`config.mk`:
```
export PLATFORM = ihp-sg13g2
export DESIGN_NAME = fpu_ret_collect
export DESIGN_NICKNAME = d
export VERILOG_FILES = /design/src/rtl/fpu_ret_collect.sv
export SDC_FILE = /design/constraint.sdc
export NUM_CORES = 1
export LEC_CHECK = 0
export ABC_AREA = 1
export BUFFER_PORTS_ARGS = -buffer_cell sg13g2_buf_2
export CELL_PAD_IN_SITES_DETAIL_PLACEMENT = 1
export CELL_PAD_IN_SITES_GLOBAL_PLACEMENT = 1
export CORE_ASPECT_RATIO = 1.1
export CORE_MARGIN = 22
export CORE_UTILIZATION = 30
export DETAILED_ROUTE_END_ITERATION = 8
export PLACE_DENSITY_LB_ADDON = 0.1
export SYNTH_ARGS = -nofsm -noshare
export SYNTH_HDL_FRONTEND = slang
export SYNTH_SLANG_ARGS = --single-unit
export TNS_END_PERCENT = 100
```
`constraint.sdc`:
```
create_clock -name clk -period 2.5 [get_ports clk]
set_input_delay 0.5 -clock clk [delete_from_list [all_inputs] [get_ports clk]]
set_output_delay 0.5 -clock clk [all_outputs]
set_load 0.02 [all_outputs]
```
`src/rtl/fpu_ret_collect.sv`:
```
`default_nettype none
// ============================================================================
// Module   : fpu_ret_collect
// Brief    : In-order retire-status queue for the three FP add ports, with
//            sticky exception flags and a registered almost-full stall.
// Revision : 1.0 - initial release
// ============================================================================
module fpu_ret_collect #(
    parameter int DEPTH    = 8,
    parameter int STALL_TH = 3
) (
    input  logic                       clk,
    input  logic                       rst,
    input  logic [13:0]                u1_ret,
    input  logic                       u1_ret_en,
    input  logic [13:0]                u3_ret,
    input  logic                       u3_ret_en,
    input  logic [13:0]                u5_ret,
    input  logic                       u5_ret_en,
    output logic [13:0]                out_ret,
    output logic [1:0]                 out_port,
    output logic                       out_vld,
    input  logic                       out_rdy,
    input  logic                       flags_clr,
    output logic [5:0]                 fp_flags,
    output logic                       stall,
    output logic                       ovf_err,
    output logic [$clog2(DEPTH):0]     count
);

    localparam int c_AW = $clog2(DEPTH);
    localparam int c_CW = c_AW + 1;

    logic [13:0]     r_mem_ret  [DEPTH];
    logic [1:0]      r_mem_port [DEPTH];
    logic [c_AW-1:0] r_rd_ptr;
    logic [c_AW-1:0] r_wr_ptr;
    logic [c_CW-1:0] r_count;
    logic [5:0]      r_flags;
    logic            r_stall;
    logic            r_ovf;

    logic            w_pop;
    logic [c_CW-1:0] w_free;
    logic            w_acc1, w_acc3, w_acc5;
    logic [c_CW-1:0] w_n1, w_n3, w_nacc;
    logic            w_drop;
    logic [c_CW-1:0] w_count_next;
    logic [c_CW-1:0] w_free_next;
    logic [5:0]      w_set_flags;
    logic [c_AW-1:0] w_wa1, w_wa3, w_wa5;

    // Space is judged after this cycle's pop, so a full queue that drains
    // one entry can still accept one write in the same cycle.
    always_comb begin
        w_pop        = (r_count != '0) && out_rdy;
        w_free       = c_CW'(DEPTH) - r_count + c_CW'(w_pop);
        w_acc1       = u1_ret_en && (w_free != '0);
        w_n1         = c_CW'(w_acc1);
        w_acc3       = u3_ret_en && (w_free > w_n1);
        w_n3         = w_n1 + c_CW'(w_acc3);
        w_acc5       = u5_ret_en && (w_free > w_n3);
        w_nacc       = w_n3 + c_CW'(w_acc5);
        w_drop       = (u1_ret_en && !w_acc1) || (u3_ret_en && !w_acc3) ||
                       (u5_ret_en && !w_acc5);
        w_count_next = r_count + w_nacc - c_CW'(w_pop);
        w_free_next  = c_CW'(DEPTH) - w_count_next;
        w_set_flags  = (w_acc1 ? u1_ret[5:0] : 6'd0) |
                       (w_acc3 ? u3_ret[5:0] : 6'd0) |
                       (w_acc5 ? u5_ret[5:0] : 6'd0);
        // Accepted writes are packed into consecutive slots in u1, u3, u5 order.
        w_wa1        = r_wr_ptr;
        w_wa3        = r_wr_ptr + c_AW'(w_acc1);
        w_wa5        = r_wr_ptr + c_AW'(w_acc1) + c_AW'(w_acc3);
    end

    always_ff @(posedge clk or negedge rst) begin
        if (!rst) begin
            for (int i = 0; i < DEPTH; i++) begin
                r_mem_ret[i]  <= '0;
                r_mem_port[i] <= '0;
            end
            r_rd_ptr <= '0;
            r_wr_ptr <= '0;
            r_count  <= '0;
            r_flags  <= '0;
            r_stall  <= 1'b0;
            r_ovf    <= 1'b0;
        end else begin
            if (w_acc1) begin
                r_mem_ret[w_wa1]  <= u1_ret;
                r_mem_port[w_wa1] <= 2'd0;
            end
            if (w_acc3) begin
                r_mem_ret[w_wa3]  <= u3_ret;
                r_mem_port[w_wa3] <= 2'd1;
            end
            if (w_acc5) begin
                r_mem_ret[w_wa5]  <= u5_ret;
                r_mem_port[w_wa5] <= 2'd2;
            end
            r_wr_ptr <= r_wr_ptr + w_nacc[c_AW-1:0];
            r_rd_ptr <= r_rd_ptr + c_AW'(w_pop);
            r_count  <= w_count_next;
            r_flags  <= (flags_clr ? 6'd0 : r_flags) | w_set_flags;
            r_stall  <= (w_free_next <= c_CW'(STALL_TH));
            r_ovf    <= r_ovf | w_drop;
        end
    end

    assign out_ret  = r_mem_ret[r_rd_ptr];
    assign out_port = r_mem_port[r_rd_ptr];
    assign out_vld  = (r_count != '0);
    assign fp_flags = r_flags;
    assign stall    = r_stall;
    assign ovf_err  = r_ovf;
    assign count    = r_count;

endmodule
`default_nettype wire
```
* Word level (Yosys, flattened, before mapping)
Index checks and enable logic that the tools add are counted.
** Storage, ports and cells
- Flip-flop bits (word level) :: 146
- Input bits :: 49
- Output and inout bits :: 29
- Logic and storage cells :: 107
** Cells by class
- Add/subtract/negate cells :: 11
- Order comparisons :: 10
- Multiplexer cells :: 31
- Bitwise gates (word level) :: 16
- Reduce and logical (&&, ||, !) cells :: 17
** Operator list (count)
- 112-bit bitwise mux :: 3
- 112-bit 2-to-1 mux :: 3
- 14-bit demux with 3-bit select :: 3
- 14-bit 2-to-1 mux :: 5
- 16-bit 2-to-1 mux :: 3
- 14-bit binary-select mux with 3-bit select :: 1
- 6-bit 2-to-1 mux :: 4
- 2-bit demux with 3-bit select :: 3
- 6-bit OR :: 3
- 16-bit bitwise AND :: 1
- 8-bit bitwise AND :: 2
- 4-bit greater-or-equal comparator, second input constant :: 4
- 16-bit inverter :: 1
- 3-bit inverter with 4-bit output :: 4
- 8-bit inverter :: 2
- 8-bit OR :: 2
- 4-bit by 1-bit < comparator with 1-bit output, second input constant :: 3
- 1-bit logical AND :: 10
- 2-bit 2-to-1 mux :: 5
- 3-bit by 1-bit adder with 3-bit output :: 3
- 4-bit nonzero test :: 2
- 4-bit subtractor, first input constant :: 2
- 2-bit binary-select mux with 3-bit select :: 1
- 4-bit by 1-bit adder with 4-bit output :: 1
- other kinds (11) :: 14

* Depth between registers and ports, before layout
Gate-level depths: netlist of run 1.
- Depth in word-level cells :: 16
- Depth in mapped cells :: 26
- Depth with buffers taken out :: 25

* Worst setup path after synthesis of run 1
Ideal clock, no wire load.
- Path type :: in2reg
- From :: in out_rdy
- To :: reg r_stall, in the netlist stall
- Setup time :: 0.116 ns
- Data arrival time :: 2.076 ns
- Required time :: 2.384 ns
- Slack :: 0.308 ns
- Stages on the path :: 20
- Buffers on the path :: 0
- Cell sequence :: inv_2 > nand2_1 > xnor2_1 > nor3_1 > nand2_2 > nand2_2 > nand2_2 > nand2_2 > nand2b_1 > nand2b_2 > nand2_2 > nand3_1 > nand3_1 > nand2_2 > nor2b_1 > o21ai_1 > xor2_1 > nand2_1 > nand2b_1 > nand2_1
** On the way
- Longest elaborated chain between the ends :: 14
** RTL lines
- from (decl) :: RTL line 23 : input logic out_rdy,
- 1-bit logical AND * :: RTL line 56 : w_pop = (r_count != '0) && out_rdy;
- 4-bit by 1-bit adder with 4-bit output :: RTL line 57 : w_free = c_CW'(DEPTH) - r_count + c_CW'(w_pop);
- 4-bit nonzero test :: RTL line 58 : w_acc1 = u1_ret_en && (w_free != '0);
- 1-bit logical AND :: RTL line 58
- 4-bit by 1-bit > comparator with 1-bit output :: RTL line 60 : w_acc3 = u3_ret_en && (w_free > w_n1);
- 1-bit logical AND :: RTL line 60
- 1-bit by 1-bit adder with 2-bit output :: RTL line 61 : w_n3 = w_n1 + c_CW'(w_acc3);
- 4-bit by 2-bit > comparator with 1-bit output :: RTL line 62 : w_acc5 = u5_ret_en && (w_free > w_n3);
- 1-bit logical AND :: RTL line 62
- 2-bit by 1-bit adder with 3-bit output :: RTL line 63 : w_nacc = w_n3 + c_CW'(w_acc5);
- 4-bit by 3-bit adder with 4-bit output :: RTL line 66 : w_count_next = r_count + w_nacc - c_CW'(w_pop);
- 4-bit by 1-bit subtractor with 4-bit output * :: RTL line 66
- net w_count_next[2] :: RTL line 48 : logic [c_CW-1:0] w_count_next;
- 4-bit subtractor * :: RTL line 67 : w_free_next = c_CW'(DEPTH) - w_count_next;
- 4-bit by 2-bit less-or-equal comparator with 1-bit output * :: RTL line 106 : r_stall <= (w_free_next <= c_CW'(STALL_TH));
- to (signal assigned) :: RTL line 106
- to (decl) :: RTL line 40 : logic r_stall;
Mark *: on every way through the listed nets, which the timed path passes. The rest lies on a longest branch.

* Worst setup path in the final report of run 1
- From :: reg r_rd_ptr[0]
- To :: out out_ret[6]
** On the way
- Longest elaborated chain between the ends :: 4
** RTL lines
- from (decl) :: RTL line 36 : logic [c_AW-1:0] r_rd_ptr;
- from (signal assigned) :: RTL line 103 : r_rd_ptr <= r_rd_ptr + c_AW'(w_pop);
- 3-bit inverter with 4-bit output (implied by the code) :: RTL line 111 : assign out_ret = r_mem_ret[r_rd_ptr];
- 14-bit binary-select mux with 3-bit select :: RTL line 111
- 14-bit 2-to-1 mux (implied by the code) (2 in series) :: RTL line 111
- to (decl) :: RTL line 20 : output logic [13:0] out_ret,
Every way passes these cells. The select of a mux whose other input is x is not followed.

==> results of run 1 <==
[state kept, by name, indices dropped and copies added, names as in the netlist]
name        flops
r_mem_ret     112
r_mem_port     16
fp_flags        6
count           4
r_rd_ptr        3
r_wr_ptr        3
ovf_err         1
stall           1
[cell usage after synthesis (all sizes together)]
cell type	instances
a21o	7
a21oi	74
a221oi	99
a22oi	47
buf	97
dfrbpq	146
inv	162
mux2	2
nand2	123
nand2b	6
nand3	42
nand3b	1
nand4	1
nor2	138
nor2b	5
nor3	10
o21ai	149
or2	2
xnor2	12
xor2	3
[routing by layer]
metal | track usage | part of all wire
Metal2 | 0.221 | 0.54
Metal3 | 0.139 | 0.44
Metal4 | 0.00331 | 0.023
Metal5 | 0 | 0.00052
[cell families after synthesis]
family                    after synthesis  share of synthesized area
DFF                                   146                      0.452
muxes                                   2                    0.00229
AOI/OAI and AO/OA                     376                      0.257
xor gates and xnor gates               15                     0.0138
and+or+nand+nor                       328                      0.167
buffers and inverters                 259                      0.107
[how the worst max path moves through the flow]
stage	endpoint	startpoint	depth (start not counted)
CTS	out_port[0]	r_rd_ptr[2]$_DFF_PN0_	8
floorplan	stall$_DFF_PN0_	out_rdy	20
global placement	r_mem_ret[93]$_DFF_PN0_	out_rdy	18
global route	r_mem_ret[111]$_DFF_PN0_	count[0]$_DFF_PN0_	19
detailed placement	r_mem_ret[96]$_DFF_PN0_	out_rdy	18
finish	out_ret[6]	r_rd_ptr[0]$_DFF_PN0_	7
[final cells by class]
type	count	area, um^2	share of cell area
Clock inverter	14	76.2	0.00406
Sequential cell	146	7150	0.381
Timing Repair Buffer	250	2200	0.117
Inverter	162	891	0.0474
Clock buffer	49	1500	0.0801
Multi-Input combinational cell	721	6970	0.371
[power by group through the flow]
stage          Clock [mW]  Sequential (mW)  Combinational [mW]
2_1_floorplan           0             5.06                3.25
3_3_place_gp            0             5.16                5.15
3_5_place_dp            0             5.17                5.19
4_1_cts              2.84             5.15                5.22
5_1_grt              2.96             5.21                5.83
6_report             2.82             5.14                5.20
[worst max-delay path, cell delays in order, from the launching register on]
cell	delay (ns)
dfrbpq_1	0.25
buf_2	0.17
buf_1	0.25
buf_1	0.25
a21oi_1	0.07
a22oi_1	0.10
a22oi_1	0.12
buf_2	0.14
[placed cells by master (no fill, tap or decap), drive strengths merged]
cell type,Yosys,final
a21o,7,7
a21oi,74,74
a221oi,99,99
a22oi,47,47
buf,97,299
dfrbpq,146,146
inv,162,176
mux2,2,2
nand2,123,123
nand2b,6,6
nand3,42,42
nand3b,1,1
nand4,1,1
nor2,138,138
nor2b,5,5
nor3,10,10
o21ai,149,149
or2,2,2
xnor2,12,12
xor2,3,3
[per-stage QoR]
step	total power, mW	hold slack (ns)
global placement	10.3	0.290
CTS	13.2	0.296
detailed placement	10.4	0.295
floorplan	8.31	0.274
finish	13.2	0.298
global route	14.0	0.230
[repair_timing]
action,CTS,global route
setup buffers,0,3
gates resized for setup,0,6
setup endpoints to repair,0,23
hold buffers,0,0
==> flow_summary.toml, run 1 <==
[clock_network]
cts_tree = "done"
clock_path_buffers = 3
root_buffer = "buf_8"
cts_buffers = 49
clk_latency_ns = 0.39
htree_levels = 5
clk_pin_slew_ns = 0.03
clock_sinks = 146

[cells_and_area]
stdcell_area_mm2 = 0.0188
drive_above_1_share = 0.162
n_antenna_cell = 0
final_util = 0.361
num-fill-cells = 3769
instances_no_fill = 1342
syn2layout_area_growth_pct = 18.8
finalNetCount = 1379

[critical_path]
arrival_ns = 1.75
required_ns = 2.00
timing.rr.end = "r_mem_ret[32]$_DFF_PN0_"
rrSetupSlack_ns = 0.26
reg2reg_depth = 20
cp-start-kind = "register"
cp_max_fo = 8
critPathCaptureType = "output port"
r2r-start = "count[1]$_DFF_PN0_"
critPathKind = "register to output port"

[timing]
fin_skew_ns = 0.0221
tns_ns = 0
drv_fanout = 1
finalMaxSlewViolations = 0
rsz0062_at_grt = "true"
setup_slack_ns = 0.254
hold_viol = 0
max_freq_mhz = 445
max_slew_margin = 0.876
post-route-min-period_ns = 2.25
fin_crit_sh = 0.899
worst_pin_slew_ns = 0.312
setup_violations = 0

[detailed_routing]
metal2Wirelength_mm = 26.9
drt_wl_total_mm = 50.1
detail_route.iter0.violations = 526
wire_per_inst_um = 37.4
vias = 8882
wl_metal3_mm = 22.0
ant_nets = 0
routed_via_density = 6.62
metal4_length_mm = 1.15
drc = 0
firstDrtPassIters = 5

[placed_design]
place_area_mm2 = 0.0172
dp_cells = 1276
dp_slack_ns = -0.0875
place_congestion = 0.508
io_buffer_count = 77
dp_hpwl_mm = 39.6

[logic_synthesis]
yosys_register_bits = 146
synthDominantCellAreaShare = 0.452
ys_warn_count = 1
synth.distinct_cells = 29
synth_fp_nets = 1175
synth_area_mm2 = 0.0158
yosysSeqAreaShare = 0.452
avgSynthCellArea_um2 = 14.0
syn_inst = 1126
synth_largest_area_cell = "dfrbpq_1"
synthTopCellsByArea = "dfrbpq_1 45%, a221oi_1 9.1%, o21ai_1 8.5%, nor2_1 5.7%, inv_1 5.4%"

[grt]
grt_overflow_total = 0
grt_max_degree = 17
first_global_vias = 9370
grt_usage = 0.0884
grt_first_pass_wirelength_mm = 73.7
antenna_found_initial = 0

[floorplanning]
ios = 78
tapCellCount = 0
die_h_um = 285
dieWidth_um = 263
core-area_mm2 = 0.0520
num_rows = 63
start_util = 0.304
dieArea_mm2 = 0.0749

[pwr]
p_leak_nw = 2070
power_frac_seq = 0.391
vdd_drop_max_mv = 21.9
swShare = 0.348
power.density_mw_per_mm2 = 700
p_sw_mw = 4.57
p_clk_frac = 0.214
comb_power_share = 0.395
internal_power_mw = 8.58

[min_path]
hold_start = "r_mem_ret[55]$_DFF_PN0_"
hold_depth = 2
min_path_type = "register to register"
worstHoldEndpoint = "r_mem_ret[55]$_DFF_PN0_"

[run]
cap_viol_max_count = 0

[run_status]
outcome = "finished, violations left"
violations = "max-fanout violations"
No activity file was read; power rests on OpenSTA's default activity.
==> run 2, diff against run 1 <==
GPL_ROUTABILITY_DRIVEN = 1   (was default)
clock period = 2.3 ns   (was 2.5 ns; I/O delays follow)
==> flow_summary.toml, run 2 (synthesis gave the netlist of run 1 again) <==
[run_status]
outcome = "finished, violations left"
violations = "max-fanout violations"

[cells_and_area]
n_antenna_cell = 0
top_register = "r_mem_ret"
layout_commonest_cell = "inv_1"
largest_reg_flops = 112
instances_no_fill = 1391
final_cell_mix = "171 x inv_1, 149 x o21ai_1, 148 x buf_1"
drive_above_1_share = 0.180
syn2layout_area_growth_pct = 22.7
finalNetCount = 1428

[critical_path]
cp-start-kind = "register"
arrival_ns = 1.70
required_ns = 1.84
rrSetupSlack_ns = 0.20
cp_max_fo = 8
critPathKind = "register to output port"
critPathCaptureType = "output port"

[detailed_routing]
firstDrtPassIters = 4
detail_route.iter0.violations = 470
ant_nets = 0
vias = 8942
wl_metal3_mm = 21.9
drt_wl_total_mm = 50.9
wire_per_inst_um = 36.6
metal4_length_mm = 1.30
drc = 0
metal2Wirelength_mm = 27.6
routed_via_density = 6.43

[run]
cap_viol_max_count = 0

[pwr]
vdd_drop_max_mv = 14.1
p_leak_nw = 2030
power.density_mw_per_mm2 = 756
power.total_mw = 14.7

[floorplanning]
start_util = 0.304
core-area_mm2 = 0.0520
dieArea_mm2 = 0.0749
die_h_um = 285
ios = 78
num_rows = 63
dieWidth_um = 263
tapCellCount = 0

[timing]
max_freq_mhz = 463
fin_crit_sh = 0.940
post-route-min-period_ns = 2.16
finalMaxSlewViolations = 0
setup_violations = 0
worst_pin_slew_ns = 0.308
max_slew_margin = 0.877
fin_skew_ns = 0.00914
hold_viol = 0
drv_fanout = 1

[grt]
grt_max_degree = 17
first_global_vias = 9613
grt_usage = 0.0894
grt_first_pass_wirelength_mm = 74.6
grt_overflow_total = 0
antenna_found_initial = 0

[clock_network]
clk_latency_ns = 0.38
cts_buffers = 49
clock_sinks = 146
clock_path_buffers = 3
htree_levels = 5
clk_pin_slew_ns = 0.03
root_buffer = "buf_8"
cts_tree = "done"

[placed_design]
io_buffer_count = 77
dp_cells = 1325
place_congestion = 0.506
dp_hpwl_mm = 40.2

[min_path]
min_path_type = "input port to register"
run 2: cell count changes in the layout (fill, tap and decap cells not counted):
cell      before  now
buf_1        126  148
buf_4          5   15
buf_8         42   52
buf_2        110  117
dfrbpq_1     146  141
dfrbpq_2       0    5
nand2_1      101  100
nand2_2       22   23
nor2_1       125  124
nor2_2        13   14
run 2: path summary, 6_finish.rpt:
check | startpoint | to | cells past startpoint
worst min register to register | r_mem_ret[52]$_DFF_PN0_ | r_mem_ret[52]$_DFF_PN0_ | 2
max in group asynchronous | rst | r_mem_ret[103]$_DFF_PN0_ | 4
min in group asynchronous | rst | count[1]$_DFF_PN0_ | 1
worst max-delay path | r_rd_ptr[2]$_DFF_PN0_ | out_ret[12] | 7
worst min-delay path | u5_ret[3] | fp_flags[3]$_DFF_PN0_ | 3
worst max register to register | count[1]$_DFF_PN0_ | stall$_DFF_PN0_ | 22
run 2: metrics by stage:
| stage | hold slack [ns] | TNS [ns] | util | setup WS, ns | instance area (um^2) |
|---|---|---|---|---|---|
| detailed placement | 0.294 | -3.01 | 0.342 | -0.103 | 17800 |
| finish | 0.282 | 0 | 0.373 | 0.138 | 19400 |
| global route | 0.250 | -0.0103 | 0.373 | -0.0103 | 19400 |
| CTS | 0.248 | 0 | 0.372 | 0.0211 | 19400 |
| global placement | 0.289 | -0.0239 | 0.342 | -0.0239 | 17800 |
| floorplan | 0.274 | 0 | - | 0.148 | 15800 |
run 2: final cells by class:
cell class | instances | area (um^2)
timing repair buffer | 299 | 2800
inverter | 162 | 891
clock inverter | 14 | 76.2
fill | 3775 | 32600
sequential | 146 | 7160
clock buffer | 49 | 1500
multi-input combinational | 721 | 6980
run 2: repair_timing:
action                     CTS  global route
setup buffers                0             3
hold buffers                 0             0
resized for setup            0             8
setup endpoints to repair    0            88
run 2: power breakdown:
| group | total [mW] | switching, mW | internal, mW |
|---|---|---|---|
| sequential | 5.60 | 0.351 | 5.25 |
| clock | 3.09 | 1.00 | 2.08 |
| combinational | 5.98 | 3.71 | 2.28 |
run 2: worst max-delay path, stage by stage, from the launching register on:
cell	delay, ns
dfrbpq_2	0.23
inv_1	0.12
buf_2	0.20
buf_1	0.19
nand2_1	0.08
a22oi_1	0.20
a22oi_1	0.16
buf_2	0.14
run 2: layer usage:
layer	track usage	share of wire
Metal2	0.226	0.54
Metal3	0.140	0.43
Metal4	0.000928	0.025
Metal5	0	0.000039
==> run 3, diff against run 2 <==
ABC_AREA = default   (was 1)
==> flow_summary.toml, run 3 <==
[run_status]
outcome = "finished, violations left"
violations = "max-fanout violations"

[floorplanning]
core-area_mm2 = 0.0540
tapCellCount = 0
die_h_um = 290
dieWidth_um = 267
start_util = 0.305
dieArea_mm2 = 0.0775
ios = 78
num_rows = 64

[logic_synthesis]
synth_area_mm2 = 0.0165
ys_warn_count = 1
synthDominantCellAreaShare = 0.434
yosys_register_bits = 146
syn_inst = 1026
yosysSeqAreaShare = 0.434
avgSynthCellArea_um2 = 16.0
synthTopCellsByArea = "dfrbpq_1 43%, nand2_1 9.2%, mux4_1 7.4%, a22oi_1 6.9%, nand3_1 5.6%"
synth_fp_nets = 1075
synth_common_cells = "209 x nand2_1, 146 x dfrbpq_1, 104 x a22oi_1"
synth_ff_type = "dfrbpq_1"
synth_largest_area_cell = "dfrbpq_1"
synth.distinct_cells = 42
synth_most_common_cell = "nand2_1"

[clock_network]
clk_latency_ns = 0.39
htree_levels = 5
cts_buffers = 49
clk_pin_slew_ns = 0.03
cts_tree = "done"
clock_path_buffers = 3
root_buffer = "buf_8"
cts_hold_buf = 0
clock_sinks = 146

[cells_and_area]
layout_commonest_cell = "nand2_1"
stdcell_area_mm2 = 0.0193
final_util = 0.357
instances_no_fill = 1241
finalNetCount = 1278
top_register = "r_mem_ret"
num-fill-cells = 3860
drive_above_1_share = 0.187
final_cell_mix = "209 x nand2_1, 146 x dfrbpq_1, 131 x buf_1"
syn2layout_area_growth_pct = 17.0
n_antenna_cell = 0
largest_reg_flops = 112

[placed_design]
dp_cells = 1177
dp_slack_ns = -0.0857
place_congestion = 0.542
place_area_mm2 = 0.0177
io_buffer_count = 77
dp_hpwl_mm = 40.7

[detailed_routing]
wire_per_inst_um = 43.7
firstDrtPassIters = 4
ant_nets = 0
vias = 8624
wl_metal3_mm = 24.6
detail_route.iter0.violations = 491
drc = 0
metal2Wirelength_mm = 28.4
routed_via_density = 6.95
drt_wl_total_mm = 54.2
metal4_length_mm = 1.13

[critical_path]
critPathKind = "register to register"
critPathCaptureType = "register"
path_delay_family = "compound AO/OA/AOI/OAI gates"
r2r-start = "count[0]$_DFF_PN0_"
cpMostUsedCell = "buf_2"
cp-start-kind = "register"
cp_max_fo = 8
slowest_stage = "dfrbpq_1"
path_buf_inv = 3
cpPeakStageDelay_ns = 0.28
crit_start = "count[0]$_DFF_PN0_"
timing.rr.end = "r_mem_ret[2]$_DFF_PN0_"
cp_cell_sequence = "or2_2, o21ai_1, a221oi_1, buf_2, buf_2, nand2_1, o21ai_1, a22oi_1, nor3_2, buf_2, nand2_1, nand3_1"
required_ns = 2.55
reg2reg_depth = 12
rrSetupSlack_ns = 0.21
arrival_ns = 2.34

[grt]
antenna_found_initial = 0
first_global_vias = 9274
grt_overflow_total = 0
grt_max_degree = 17
grt_first_pass_wirelength_mm = 77.5
grt_usage = 0.0912

[timing]
worst_hold_slack_ns = 0.279
worst_pin_slew_ns = 0.412
max_slew_margin = 0.835
setup_slack_ns = 0.207
max_freq_mhz = 478
finalMaxSlewViolations = 0
fin_crit_sh = 0.910
setup_violations = 0
drv_fanout = 1
post-route-min-period_ns = 2.09
hold_viol = 0
fin_skew_ns = 0.0188
rsz0062_at_grt = "false"
tns_ns = 0

[pwr]
p_leak_nw = 2180
power.density_mw_per_mm2 = 745
vdd_drop_max_mv = 24.5
power.total_mw = 14.4

[min_path]
worstHoldEndpoint = "r_mem_ret[46]$_DFF_PN0_"
min_path_type = "input port to register"
hold_start = "u5_ret[4]"
hold_depth = 3

[run]
cap_viol_max_count = 0
[run 3: cell count changes after synthesis, moves of 60 or more]
| cell | before | now |
|---|---|---|
| nand2_1 | 101 | 209 |
| nor2_1 | 125 | 38 |
| a221oi_1 | 99 | 23 |
| nand3_1 | 42 | 102 |
| inv_1 | 157 | 39 |
| o21ai_1 | 149 | 40 |
[run 3: kinds of logic after synthesis]
| group | synth area share |
|---|---|
| buffers and inverters | 0.0896 |
| muxes | 0.0951 |
| xor gates and xnor gates | 0.00970 |
| AOI/OAI and AO/OA | 0.132 |
| and+or+nand+nor | 0.240 |
| DFF | 0.434 |
[run 3: power by group]
part / switching (mW) / internal [mW]
clock: 1.02 / 2.08
sequential: 0.477 / 5.14
combinational: 3.10 / 2.53
[run 3: how the worst max path moves through the flow]
stage	end	slack, ns	cells after the start
floorplan	r_mem_ret[17]$_DFF_PN0_	0.30	14
global placement	r_mem_ret[95]$_DFF_PN0_	-0.11	12
detailed placement	r_mem_ret[95]$_DFF_PN0_	-0.09	12
CTS	r_mem_ret[73]$_DFF_PN0_	0.15	13
global route	r_mem_ret[2]$_DFF_PN0_	0.02	12
finish	r_mem_ret[2]$_DFF_PN0_	0.21	12
[run 3: cell type report]
| cell class | count | area [um^2] | share of cell area |
|---|---|---|---|
| flip-flops and latches | 146 | 7150 | 0.371 |
| repair buffers | 272 | 2470 | 0.128 |
| clock inverters | 14 | 76.2 | 0.00396 |
| inverters | 40 | 220 | 0.0114 |
| multi-input cells | 720 | 7840 | 0.407 |
| clock buffers | 49 | 1500 | 0.0781 |
[run 3: tightest hold or removal path, stage by stage]
cell	delay [ns]
buf_2	0.07
nand2_1	0.04
nand3_1	0.05
[run 3: per-layer routing]
layer	GRT usage	share of wire
Metal5	0	0
Metal4	0.000724	0.021
Metal3	0.149	0.45
Metal2	0.222	0.52
[run 3: what timing repair did]
| item | 4_1_cts | 5_1_grt |
|---|---|---|
| setup buffers | 0 | 1 |
| gates resized for setup | 0 | 1 |
| endpoints found under the hold margin | 0 | 0 |
| setup endpoints to repair | 0 | 6 |
